### config.mk
export PLATFORM = asap7
export DESIGN_NAME = seg_scan_ctrl
export DESIGN_NICKNAME = d
export VERILOG_FILES = /design/src/rtl/seg_pkg.sv /design/src/rtl/hex7seg.sv /design/src/rtl/seg_scan_ctrl.sv
export SDC_FILE = /design/constraint.sdc
export NUM_CORES = 1
export LEC_CHECK = 0
export BUFFER_PORTS_ARGS = -buffer_cell BUFx4_ASAP7_75t_R
export CORE_MARGIN = 2
export CORE_UTILIZATION = 54
export CORNER = WC
export CTS_CLUSTER_SIZE = 14
export DETAILED_ROUTE_END_ITERATION = 10
export PLACE_DENSITY = 0.79
export SYNTH_ARGS = -nofsm -noshare
export SYNTH_HDL_FRONTEND = slang
export SYNTH_SLANG_ARGS = --single-unit
### constraint.sdc
# times in ps, capacitances in fF
create_clock -name clk -period 580 [get_ports clk]
set_clock_uncertainty 5 [all_clocks]
set_input_delay 0 -clock clk [delete_from_list [all_inputs] [get_ports clk]]
set_output_delay 0 -clock clk [all_outputs]
set_load 0.5 [all_outputs]
### src/rtl/seg_pkg.sv
// Shared defaults and active-low gfedcba segment codes
// for the multiplexed hex display scanner.
package seg_pkg;

  localparam int NDIGITS_DEF  = 8;
  localparam int CLK_DIV_DEF  = 100000;
  localparam int DEBOUNCE_DEF = 1000000;
  localparam int LZ_BLANK_DEF = 1;

  localparam logic [6:0] SEG_0 = 7'b1000000;
  localparam logic [6:0] SEG_1 = 7'b1111001;
  localparam logic [6:0] SEG_2 = 7'b0100100;
  localparam logic [6:0] SEG_3 = 7'b0110000;
  localparam logic [6:0] SEG_4 = 7'b0011001;
  localparam logic [6:0] SEG_5 = 7'b0010010;
  localparam logic [6:0] SEG_6 = 7'b0000010;
  localparam logic [6:0] SEG_7 = 7'b1111000;
  localparam logic [6:0] SEG_8 = 7'b0000000;
  localparam logic [6:0] SEG_9 = 7'b0010000;
  localparam logic [6:0] SEG_A = 7'b0001000;
  localparam logic [6:0] SEG_B = 7'b0000011;
  localparam logic [6:0] SEG_C = 7'b1000110;
  localparam logic [6:0] SEG_D = 7'b0100001;
  localparam logic [6:0] SEG_E = 7'b0000110;
  localparam logic [6:0] SEG_F = 7'b0001110;

  localparam logic [7:0] SEG_OFF = 8'hFF;

endpackage

### src/rtl/hex7seg.sv
// Combinational hex nibble to active-low
// seven-segment (gfedcba) decoder.
module hex7seg
  import seg_pkg::*;
(
  input  logic [3:0] hex_i,
  output logic [6:0] seg_o
);

  always_comb begin
    seg_o = SEG_0;
    unique case (hex_i)
      4'h0: seg_o = SEG_0;
      4'h1: seg_o = SEG_1;
      4'h2: seg_o = SEG_2;
      4'h3: seg_o = SEG_3;
      4'h4: seg_o = SEG_4;
      4'h5: seg_o = SEG_5;
      4'h6: seg_o = SEG_6;
      4'h7: seg_o = SEG_7;
      4'h8: seg_o = SEG_8;
      4'h9: seg_o = SEG_9;
      4'hA: seg_o = SEG_A;
      4'hB: seg_o = SEG_B;
      4'hC: seg_o = SEG_C;
      4'hD: seg_o = SEG_D;
      4'hE: seg_o = SEG_E;
      4'hF: seg_o = SEG_F;
    endcase
  end

endmodule

### src/rtl/seg_scan_ctrl.sv
// Multiplexed hex display scanner with debounced
// freeze button and leading-zero blanking.
module seg_scan_ctrl
  import seg_pkg::*;
#(
  parameter int NDIGITS  = NDIGITS_DEF,
  parameter int CLK_DIV  = CLK_DIV_DEF,
  parameter int DEBOUNCE = DEBOUNCE_DEF,
  parameter int LZ_BLANK = LZ_BLANK_DEF
) (
  input  logic                 clk,
  input  logic                 reset,
  input  logic [4*NDIGITS-1:0] word,
  input  logic                 btn,
  output logic [7:0]           SEG,
  output logic [NDIGITS-1:0]   AN,
  output logic                 frozen
);

  localparam int CW = $clog2(CLK_DIV);
  localparam int IW = (NDIGITS > 1) ? $clog2(NDIGITS) : 1;
  localparam int DW = $clog2(DEBOUNCE + 1);

  logic [CW-1:0]        cnt_q, cnt_d;
  logic [IW-1:0]        idx_q, idx_d;
  logic [1:0]           sync_q;
  logic                 deb_q, deb_d;
  logic [DW-1:0]        dcnt_q, dcnt_d;
  logic                 frozen_q, frozen_d;
  logic [4*NDIGITS-1:0] snap_q, snap_d;
  logic [NDIGITS-1:0]   an_q, an_d;
  logic [7:0]           seg_q, seg_d;

  logic                 cnt_wrap;
  logic                 press;
  logic [NDIGITS-1:0]   lz;
  logic                 zero_acc;
  logic                 blank;
  logic [3:0]           nib;
  logic [6:0]           seg7;

  hex7seg u_hex7seg (
    .hex_i (nib),
    .seg_o (seg7)
  );

  always_comb begin
    cnt_wrap = (cnt_q == CW'(CLK_DIV - 1));
    cnt_d    = cnt_wrap ? '0 : cnt_q + 1'b1;
    idx_d    = idx_q;
    if (cnt_wrap) begin
      idx_d = (idx_q == IW'(NDIGITS - 1)) ? '0
                                           : idx_q + 1'b1;
    end
  end

  // Bounce on the synchronised level restarts the count.
  always_comb begin
    deb_d  = deb_q;
    dcnt_d = '0;
    if (sync_q[1] != deb_q) begin
      if (dcnt_q == DW'(DEBOUNCE - 1)) begin
        deb_d = sync_q[1];
      end else begin
        dcnt_d = dcnt_q + 1'b1;
      end
    end
    press    = deb_d & ~deb_q;
    frozen_d = frozen_q ^ press;
    snap_d   = frozen_q ? snap_q : word;
  end

  // Decode from the value being loaded this cycle so a
  // freeze and the word it captures always agree.
  always_comb begin
    zero_acc = 1'b1;
    lz       = '0;
    nib      = '0;
    blank    = 1'b0;
    an_d     = '1;
    for (int k = NDIGITS - 1; k >= 0; k--) begin
      zero_acc = zero_acc & (snap_d[4*k +: 4] == 4'h0);
      lz[k]    = zero_acc;
    end
    for (int k = 0; k < NDIGITS; k++) begin
      if (idx_q == IW'(k)) begin
        nib   = snap_d[4*k +: 4];
        blank = (LZ_BLANK != 0) && (k != 0) && lz[k];
      end
    end
    for (int k = 0; k < NDIGITS; k++) begin
      an_d[k] = ~((idx_q == IW'(k)) & ~blank);
    end
    seg_d = blank ? SEG_OFF : {1'b1, seg7};
  end

  always_ff @(posedge clk or negedge reset) begin
    if (!reset) begin
      cnt_q    <= '0;
      idx_q    <= '0;
      sync_q   <= '0;
      deb_q    <= 1'b0;
      dcnt_q   <= '0;
      frozen_q <= 1'b0;
      snap_q   <= '0;
      an_q     <= '1;
      seg_q    <= SEG_OFF;
    end else begin
      cnt_q    <= cnt_d;
      idx_q    <= idx_d;
      sync_q   <= {sync_q[0], btn};
      deb_q    <= deb_d;
      dcnt_q   <= dcnt_d;
      frozen_q <= frozen_d;
      snap_q   <= snap_d;
      an_q     <= an_d;
      seg_q    <= seg_d;
    end
  end

  assign AN     = an_q;
  assign SEG    = seg_q;
  assign frozen = frozen_q;

endmodule

After elaboration in Yosys (flattened, before gate mapping)
Memories as Yosys holds them, arrays and structs flattened.
Cells that the tools add are included.

storage, ports and cells
  bits of input ports = 35
  ROM bits = 112
  flip-flop bits (word level) = 92
  latch bits = 0
  RAM bits = 0
  memories kept = 1
  word-level logic and storage cells = 80
  output and inout bits = 17

memory list
  memory           words  width  rd ports  clocked after Yosys merged registers in  wr ports  RTL line       source
  (no name shown)  16     7      1         0                                        0         hex7seg.sv:12  unique case (hex_i)

operators by class
  bitwise operators = 26
  muxes and demuxes = 23
  equality and inequality tests = 10
  divide/modulo/power cells = 0
  magnitude comparators = 0
  reduce and logical (&&, ||, !) cells = 8
  shifts and indexed selects = 0
  multiply operators = 0
  $add $sub $neg = 3

operator list
  cell                     count
  $mux W20                 2
  $mux W32                 1
  $mux W4                  8
  $logic_not A4 Y1         7
  $add A20 B1 Y20 const B  1
  $eq A20 B20 Y1 const B   1
  $add A17 B1 Y17 const B  1
  $eq A17 B17 Y1 const B   1
  $mux W17                 1
  $and A1 B1 Y1            15
  $eq A3 B3 Y1 const B     4
  $not A1 Y1               10
  $mux W1                  9
  $mux W7                  1
  $eq A3 B2 Y1 const B     2
  $add A3 B1 Y3 const B    1
  $eq A3 B1 Y1 const B     1
  $logic_not A3 Y1         1
  $mux W3                  1
  $ne A1 B1 Y1             1
  $xor A1 B1 Y1            1

Logic depth before layout (Yosys ltp)
Gate-level depths: netlist of the first run.

  word-level depth = 18
  mapped depth = 11
  mapped depth without buffers = 8

By module
From an unflattened synthesis of the first run, not the netlist that was laid out.

second synthesis, totals
  cell total of the unflattened synthesis = 433
  area, all modules = 66.645 µm²

modules (own cells, without submodules)
  module         area an instance (µm²)  cells an instance  instances  sequential area each (µm²)
  seg_scan_ctrl  63.642                  402                1          34.496
  hex7seg        3.003                   31                 1          0.000

Least setup slack after synthesis of the first run
OpenSTA, ideal clock, no wires.

  path type = register to register
  start point = reg dcnt_q[0]
  end point = reg dcnt_q[18]
  stages on the path, launching flop included = 9
  path slack = -75.5 ps
  setup time = 35.4 ps
  buffers on the path = 0
  required time = 539.6 ps
  data arrival time = 615.1 ps
  cell sequence = DFFASRHQNx1 OR5x1 OR4x1 OR4x1 OR3x1 OR4x1 OR3x1 NAND2x1 AND3x1

between the ends
  word-level cells in the longest chain between the ends = 3

RTL lines
  item                                               RTL line                                  source
  start, declared                                    seg_scan_ctrl.sv:28                       logic [DW-1:0] dcnt_q, dcnt_d;
  start signal, assigned                             seg_scan_ctrl.sv:113                      dcnt_q <= dcnt_d;
  $add A20 B1 Y20 or $eq A20 B20 Y1 (tied branches)  seg_scan_ctrl.sv:65, seg_scan_ctrl.sv:62
  $mux W20 *                                         seg_scan_ctrl.sv:62                       if (dcnt_q == DW'(DEBOUNCE - 1)) begin
  $mux W20 *                                         seg_scan_ctrl.sv:61                       if (sync_q[1] != deb_q) begin
  named net dcnt_d[18]                               seg_scan_ctrl.sv:28

The timed path passes the listed nets; every way through them passes the cells marked *.
A chain may end at the register's enable or synchronous reset.

Final worst setup path of the first run
  start point = reg frozen_q (netlist: frozen)
  end point = reg seg_q[1] (netlist: SEG[1])

between the ends
  word-level cells in the longest chain between the ends = 16

RTL lines
  item                         RTL line              source
  start, declared              seg_scan_ctrl.sv:29   logic frozen_q, frozen_d;
  start signal, assigned       seg_scan_ctrl.sv:114  frozen_q <= frozen_d;
  $mux W32 *                   seg_scan_ctrl.sv:70   snap_d = frozen_q ? snap_q : word;
  $logic_not A4 Y1             seg_scan_ctrl.sv:82   zero_acc = zero_acc & (snap_d[4*k +: 4] == 4'h0);
  $and A1 B1 Y1 (6 in series)  seg_scan_ctrl.sv:82
  $mux W1 (7 in series)        seg_scan_ctrl.sv:86   if (idx_q == IW'(k)) begin
  $mux W7 *                    seg_scan_ctrl.sv:94   seg_d = blank ? SEG_OFF : {1'b1, seg7};
  named net seg_d[1]           seg_scan_ctrl.sv:32   logic [7:0] seg_q, seg_d;
  end signal, assigned         seg_scan_ctrl.sv:117  seg_q <= seg_d;
  end, declared                seg_scan_ctrl.sv:32

Marks and branches as above.

==> results of run 1 <==
## flip-flops by register name, summed over array words and instances (netlist names)
| register | cells |
|---|---|
| AN | 8 |
| SEG | 7 |
| cnt_q | 17 |
| dcnt_q | 20 |
| deb_q | 1 |
| frozen | 1 |
| idx_q | 3 |
| snap_q | 32 |
| sync_q | 2 |
## worst min-delay path: stages
cell and delay [ps]:
BUFx2 23, BUFx4 39, BUFx2 30, OA21x2 37
## routing by layer
metal / routed length [um] / vias up / track usage [%]
M4: 115 / 37 / 1.47
M5: 36 / 0 / 2.06
M1: - / 1887 / -
M6: 0 / 0 / 0
M3: 701 / 302 / 15.3
M2: 474 / 2642 / 15.2
M7: 0 / - / 0
## worst min-delay path by stage
stage / from / end / cells after the start
6_report: word[25] / snap_q[25]$_DFF_PN0_ / 4
3_5_place_dp: btn / sync_q[0]$_DFF_PN0_ / 1
5_1_grt: word[10] / snap_q[10]$_DFF_PN0_ / 4
3_3_place_gp: btn / sync_q[0]$_DFF_PN0_ / 1
4_1_cts: word[6] / snap_q[6]$_DFF_PN0_ / 4
2_1_floorplan: reset / AN[0]$_DFF_PN1_ / 0
## cell type report
type | count | area share [%]
flip-flops and latches | 91 | 39.6
multi-input cells | 272 | 31.9
repair buffers | 178 | 17.0
tie cells | 92 | 4.61
well taps | 80 | 2.67
inverters | 46 | 2.34
clock buffers | 12 | 1.72
clock inverters | 3 | 0.267
## power groups by stage
stage               logic (mW)  registers (mW)  clock network [mW]
finish                  0.0362           0.106              0.0857
global route            0.0380           0.106              0.0905
CTS                     0.0347           0.106              0.0863
detailed placement      0.0269           0.109                   0
global placement        0.0267           0.109                   0
floorplan               0.0159           0.109                   0
## what timing repair did
item / CTS / global route
endpoints found under the setup margin: 0 / 2
setup buffers: 0 / 2
hold buffers: 84 / 11
hold endpoints to repair: 90 / 11
## metrics by stage
stage | hold slack (ps) | TNS [ps] | utilization (%) | area (um^2) | worst slack [ps]
after floorplan | -47.8 | -135 | - | 70.4 | -54.4
after global placement | 13.7 | 0 | 65.8 | 78.3 | 25.8
after detailed placement | 13.6 | 0 | 65.8 | 78.3 | 17.8
after CTS | 0.158 | 0 | 72.5 | 86.3 | 11.9
after global routing | 0.995 | -0.758 | 73.3 | 87.2 | -0.758
final | 5.10 | 0 | 73.3 | 87.2 | 14.3
## Yosys cell counts (2+ instances only)
library cell / instances / area (um^2)
DFFASRHQNx1: 91 / 34.5
OA21x2: 28 / 2.86
BUFx2: 28 / 2.04
AND4x1: 7 / 0.714
AND3x1: 33 / 2.89
AO221x1: 8 / 1.17
NOR2x1: 9 / 0.787
XOR2x2: 10 / 1.60
AND5x1: 4 / 0.467
OR3x1: 21 / 1.84
AO32x1: 2 / 0.233
NAND2x1: 50 / 4.37
AO33x2: 2 / 0.292
NOR3x1: 2 / 0.321
OAI21x1: 14 / 1.63
AND2x2: 18 / 1.57
INVx1: 46 / 2.01
AO22x1: 6 / 0.787
XNOR2x2: 4 / 0.642
AO21x1: 5 / 0.437
OR4x1: 16 / 1.63
OR2x2: 20 / 1.75
OR5x1: 3 / 0.350
AOI22x1: 3 / 0.437
## logic make-up (layout without fill, tap and decap cells)
kind of cell,Yosys count,in the layout,synth area share [%]
simple gates,184,184,25.4
buf+inv,74,239,6.10
compound gates,72,72,12.6
other cells,1,92,0.0659
flops,91,91,52.0
xor+xnor,15,15,3.65
fa+ha+maj,1,1,0.198
==> impl_metrics.py, run 1 <==
metrics = {
    "outcome": {
        "status": "complete, no violations",
    },
    "cells_and_area": {
        "syn2layout_area_growth_pct": 31.4,
        "fillers": 565,
        "layout_common_cells": "BUFx2, TIEHIx1, DFFASRHQNx1, BUFx4, NAND2x1",
        "final_common_cell": "BUFx2",
        "instances_no_fill": 774,
        "drive_gt1_share_pct": 40.1,
        "seq_area_um2": 34.5,
        "multi_input_area_um2": 27.8,
        "insertedDiodeCount": 0,
        "final_nets": 725,
    },
    "yosys": {
        "avgSynthCellArea_um2": 0.152,
        "yosys_warnings": 1,
        "syn-cell-area_um2": 66.4,
        "synth_cells": 438,
        "yosys_most_used_dff": "DFFASRHQNx1",
        "synth_cell_type_count": 32,
        "synth-seq-cells": 91,
        "ys_async_sr_fraction_pct": 100,
        "yosysSeqAreaShare_pct": 52.0,
    },
    "die": {
        "core-area_um2": 119,
        "dieArea_um2": 228,
        "start_util_pct": 55.8,
        "die_w_um": 15.1,
        "die_h_um": 15.1,
        "ios": 52,
        "rows": 40,
    },
    "global_routing": {
        "grt_pass1_wl_um": 2140,
        "grt_overflow": 0,
        "grt_max_degree": 57,
        "grt_pass1_vias": 4553,
        "grt_usage_pct": 7.02,
    },
    "cts": {
        "cts.sinks": 91,
        "cts_max_level": 3,
        "cts_tree": "done",
        "clockRootBuffer": "BUFx4",
        "cts_buffers": 9,
        "clk_pin_slew_ps": 41,
        "clock_latency_ps": 95,
        "max-clock-path-buffers": 2,
    },
    "critical_path": {
        "worst_setup_path_end_kind": "register",
        "endpoint": "SEG[1]$_DFF_PN1_",
        "rr_endpoint": "SEG[1]$_DFF_PN1_",
        "required_ps": 663,
        "critPathMaxFanout": 20,
        "cp_num_cells": 8,
        "slowest_stage": "DFFASRHQNx1",
        "path_delay_family": "simple AND/OR/NAND/NOR gates",
        "cp-startpoint": "frozen$_DFF_PN0_",
        "r2r_start": "frozen$_DFF_PN0_",
        "reg2reg_slack_ps": 14,
        "critPathArrivalTime_ps": 649,
        "cp_slowest_stage_delay_ps": 104,
        "critPathKind": "reg2reg",
        "reg2regPathDepth": 8,
        "crit_buf_inv": 2,
        "start_kind": "register",
        "crit_chain": "INVx3 > BUFx6f > OR2x2 > AO33x2 > AO221x1 > OR3x1 > OA211x2 > OR4x1",
    },
    "timing": {
        "slew_violations": 0,
        "report.final.hold_viol_count": 0,
        "tightest_slew_ps": 161,
        "clock.fmax_mhz": 1770,
        "setup_violations": 0,
        "finalCriticalPeriod_ps": 566,
        "maxSlewHeadroom_pct": 49.6,
        "min_period_over_period_pct": 97.5,
    },
    "power_and_ir_drop": {
        "p_seq_share_pct": 46.5,
        "p_int_uw": 162,
        "p_comb_share_pct": 15.9,
        "ir_drop_mv": 1.99,
        "p_sw_uw": 64.7,
        "total_leakage_power_nw": 915,
        "powerDensity_nw_per_um2": 2610,
        "sw_frac_of_total_pct": 28.4,
        "power.total_uw": 228,
        "clkPwrFrac_pct": 37.6,
    },
    "drt": {
        "wl_per_cell_um": 1.72,
        "drtAntennaViolNets": 0,
        "vias_per_cell": 6.29,
        "routed-via-count": 4868,
        "drt_pre_antenna_iters": 3,
        "drc_errors": 0,
        "dr.first_iter.drc_count": 125,
        "wl_um": 1330,
    },
    "placement": {
        "numPortBuffers": 50,
        "placed_cells": 662,
        "gp_congestion": 0.553,
        "post-dp-hpwl_um": 955,
    },
    "min_path": {
        "hold_path.class": "in2reg",
    },
    "job": {
        "maxCapViolCount": 0,
    },
}
(Power assumes the default switching activity.)
==> inputs of run 2 (changes only) <==
--- a/config.mk
+++ b/config.mk
@@ -11,7 +11,7 @@
 export CORNER = WC
 export CTS_CLUSTER_SIZE = 14
 export DETAILED_ROUTE_END_ITERATION = 10
-export PLACE_DENSITY = 0.79
+export PLACE_DENSITY = 0.86
 export SYNTH_ARGS = -nofsm -noshare
 export SYNTH_HDL_FRONTEND = slang
 export SYNTH_SLANG_ARGS = --single-unit
==> run 2 against run 1 <==
  * Worst hold slack better by 1.0 ps
  * Global-route usage rose by 0.18 points
  * Critical endpoint is now dcnt_q[16]$_DFF_PN0_
  * Critical path type unchanged
  * Sequential share of layout area is 0.14 points lower
  * Cell count rose by 0.39%
  * Setup slack got worse by 1.5 ps
==> impl_metrics.py, run 2 (same netlist as run 1, synthesis figures left out) <==
metrics = {
    "cells_and_area": {
        "drive_gt1_share_pct": 40.9,
        "top_regs": "snap_q (32), dcnt_q (20), cnt_q (17)",
        "final_common_cell": "BUFx2",
        "fin_util_pct": 73.6,
        "multi_input_area_um2": 28.0,
        "largest_reg_flops": 32,
        "final_nets": 727,
        "instances_no_fill": 777,
        "layout_common_cells": "BUFx2, TIEHIx1, DFFASRHQNx1, BUFx4, NAND2x1",
        "seq_area_um2": 34.5,
        "regMostFlops": "snap_q",
        "fillers": 511,
        "syn2layout_area_growth_pct": 31.8,
        "insertedDiodeCount": 0,
    },
    "critical_path": {
        "slowest_stage": "DFFASRHQNx1",
        "worst_setup_path_end_kind": "register",
        "critPathKind": "reg2reg",
        "crit_top_cell": "OR4x1",
        "critPathArrivalTime_ps": 628,
        "crit_chain": "OR5x1 > OR4x1 > OR4x1 > OR3x1 > OR4x1 > BUFx2 > XOR2x2 > AND2x2",
        "start_kind": "register",
        "critPathMaxFanout": 3,
        "r2r_start": "dcnt_q[4]$_DFF_PN0_",
        "reg2reg_slack_ps": 13,
        "reg2regPathDepth": 8,
        "rr_endpoint": "dcnt_q[16]$_DFF_PN0_",
        "cp_slowest_stage_delay_ps": 103,
        "required_ps": 641,
    },
    "global_routing": {
        "grt_usage_pct": 7.20,
        "grt_pass1_vias": 4691,
        "grt_max_degree": 51,
        "grt_overflow": 0,
        "grt_pass1_wl_um": 2200,
    },
    "cts": {
        "cts.sinks": 91,
        "clk_pin_slew_ps": 38,
        "cts_tree": "done",
        "cts_buffers": 9,
        "cts_max_level": 3,
        "clockRootBuffer": "BUFx4",
        "clock_latency_ps": 95,
        "max-clock-path-buffers": 2,
    },
    "placement": {
        "gp_congestion": 0.609,
        "placed_cells": 659,
        "post-dp-hpwl_um": 965,
        "pre_cts_ws_ps": 15.2,
        "numPortBuffers": 50,
    },
    "drt": {
        "wl_per_cell_um": 1.76,
        "wl_um": 1370,
        "routed-via-count": 5037,
        "drt_pre_antenna_iters": 4,
        "vias_per_cell": 6.48,
        "wl_m3_um": 731,
        "dr.first_iter.drc_count": 141,
        "drc_errors": 0,
        "drt-m2-wl_um": 457,
        "route.m4.wl_um": 125,
        "drtAntennaViolNets": 0,
    },
    "job": {
        "maxCapViolCount": 0,
    },
    "power_and_ir_drop": {
        "ir_drop_mv": 1.77,
        "total_leakage_power_nw": 923,
        "power.total_uw": 221,
        "powerDensity_nw_per_um2": 2520,
    },
    "outcome": {
        "status": "complete, no violations",
    },
    "timing": {
        "slew_violations": 0,
        "setup_violations": 0,
        "maxSlewHeadroom_pct": 48.0,
        "rsz0062_at_grt": "false",
        "finalCriticalPeriod_ps": 567,
        "min_period_over_period_pct": 97.8,
        "timing.hold.ws_ps": 6.13,
        "timing.final.ws_setup_ps": 12.8,
        "tightest_slew_ps": 167,
        "report.final.hold_viol_count": 0,
        "clock.fmax_mhz": 1760,
    },
    "min_path": {
        "hold_path.class": "in2reg",
        "hold_end": "snap_q[6]$_DFF_PN0_",
        "min_from": "word[6]",
        "holdPathStages": 4,
    },
    "die": {
        "die_h_um": 15.1,
        "core-area_um2": 119,
        "die_w_um": 15.1,
        "ios": 52,
        "rows": 40,
        "dieArea_um2": 228,
        "start_util_pct": 55.8,
    },
}
==> run 2: area by class of cell <==
type	instances	area share, %
flip-flops and latches	91	39.4
multi-input cells	272	32.0
repair buffers	180	17.2
tie cells	92	4.60
well taps	80	2.67
inverters	46	2.33
clock buffers	12	1.42
clock inverters	4	0.350
==> run 2: worst max-delay path: cells and delay by family (launching register included) <==
family | cells | cell delay, ps
XOR/XNOR | 1 | 50
buffers and inverters | 1 | 42
flip-flops | 1 | 103
AND/OR/NAND/NOR | 6 | 340
==> run 2: what timing repair did <==
action                                 4_1_cts  5_1_grt
setup buffers                                0        3
setup endpoints to repair                    0       10
endpoints found under the hold margin       99       10
hold buffers                                89       10
==> run 2: stage by stage <==
stage	instance area (um^2)	setup TNS, ps
finish	87.5	0
global route	87.5	0
CTS	86.4	0
detailed placement	78.2	0
global placement	78.2	0
floorplan	70.4	-135
==> run 2: how the worst max path moves through the flow <==
stage	slack, ps	endpoint	cells after the start	from
CTS	10	cnt_q[16]$_DFF_PN0_	8	cnt_q[4]$_DFF_PN0_
global placement	26	dcnt_q[16]$_DFF_PN0_	8	dcnt_q[4]$_DFF_PN0_
finish	13	dcnt_q[16]$_DFF_PN0_	8	dcnt_q[4]$_DFF_PN0_
detailed placement	15	cnt_q[16]$_DFF_PN0_	8	cnt_q[4]$_DFF_PN0_
global route	3	SEG[0]$_DFF_PN1_	9	frozen$_DFF_PN0_
floorplan	-54	dcnt_q[18]$_DFF_PN0_	8	dcnt_q[1]$_DFF_PN0_
==> run 2: routing by layer <==
layer	vias up	share of wire (%)	track usage, %
M5	0	3.7	2.54
M4	48	9.2	1.47
M3	359	54	15.6
M6	0	0	0
M7	-	0	0
M2	2737	33	15.3
M1	1893	-	-
==> run 2: power by group <==
part | total, mW | switching [mW] | internal, mW
logic | 0.0363 | 0.0164 | 0.0192
registers | 0.106 | 0.00217 | 0.104
clock network | 0.0783 | 0.0469 | 0.0314
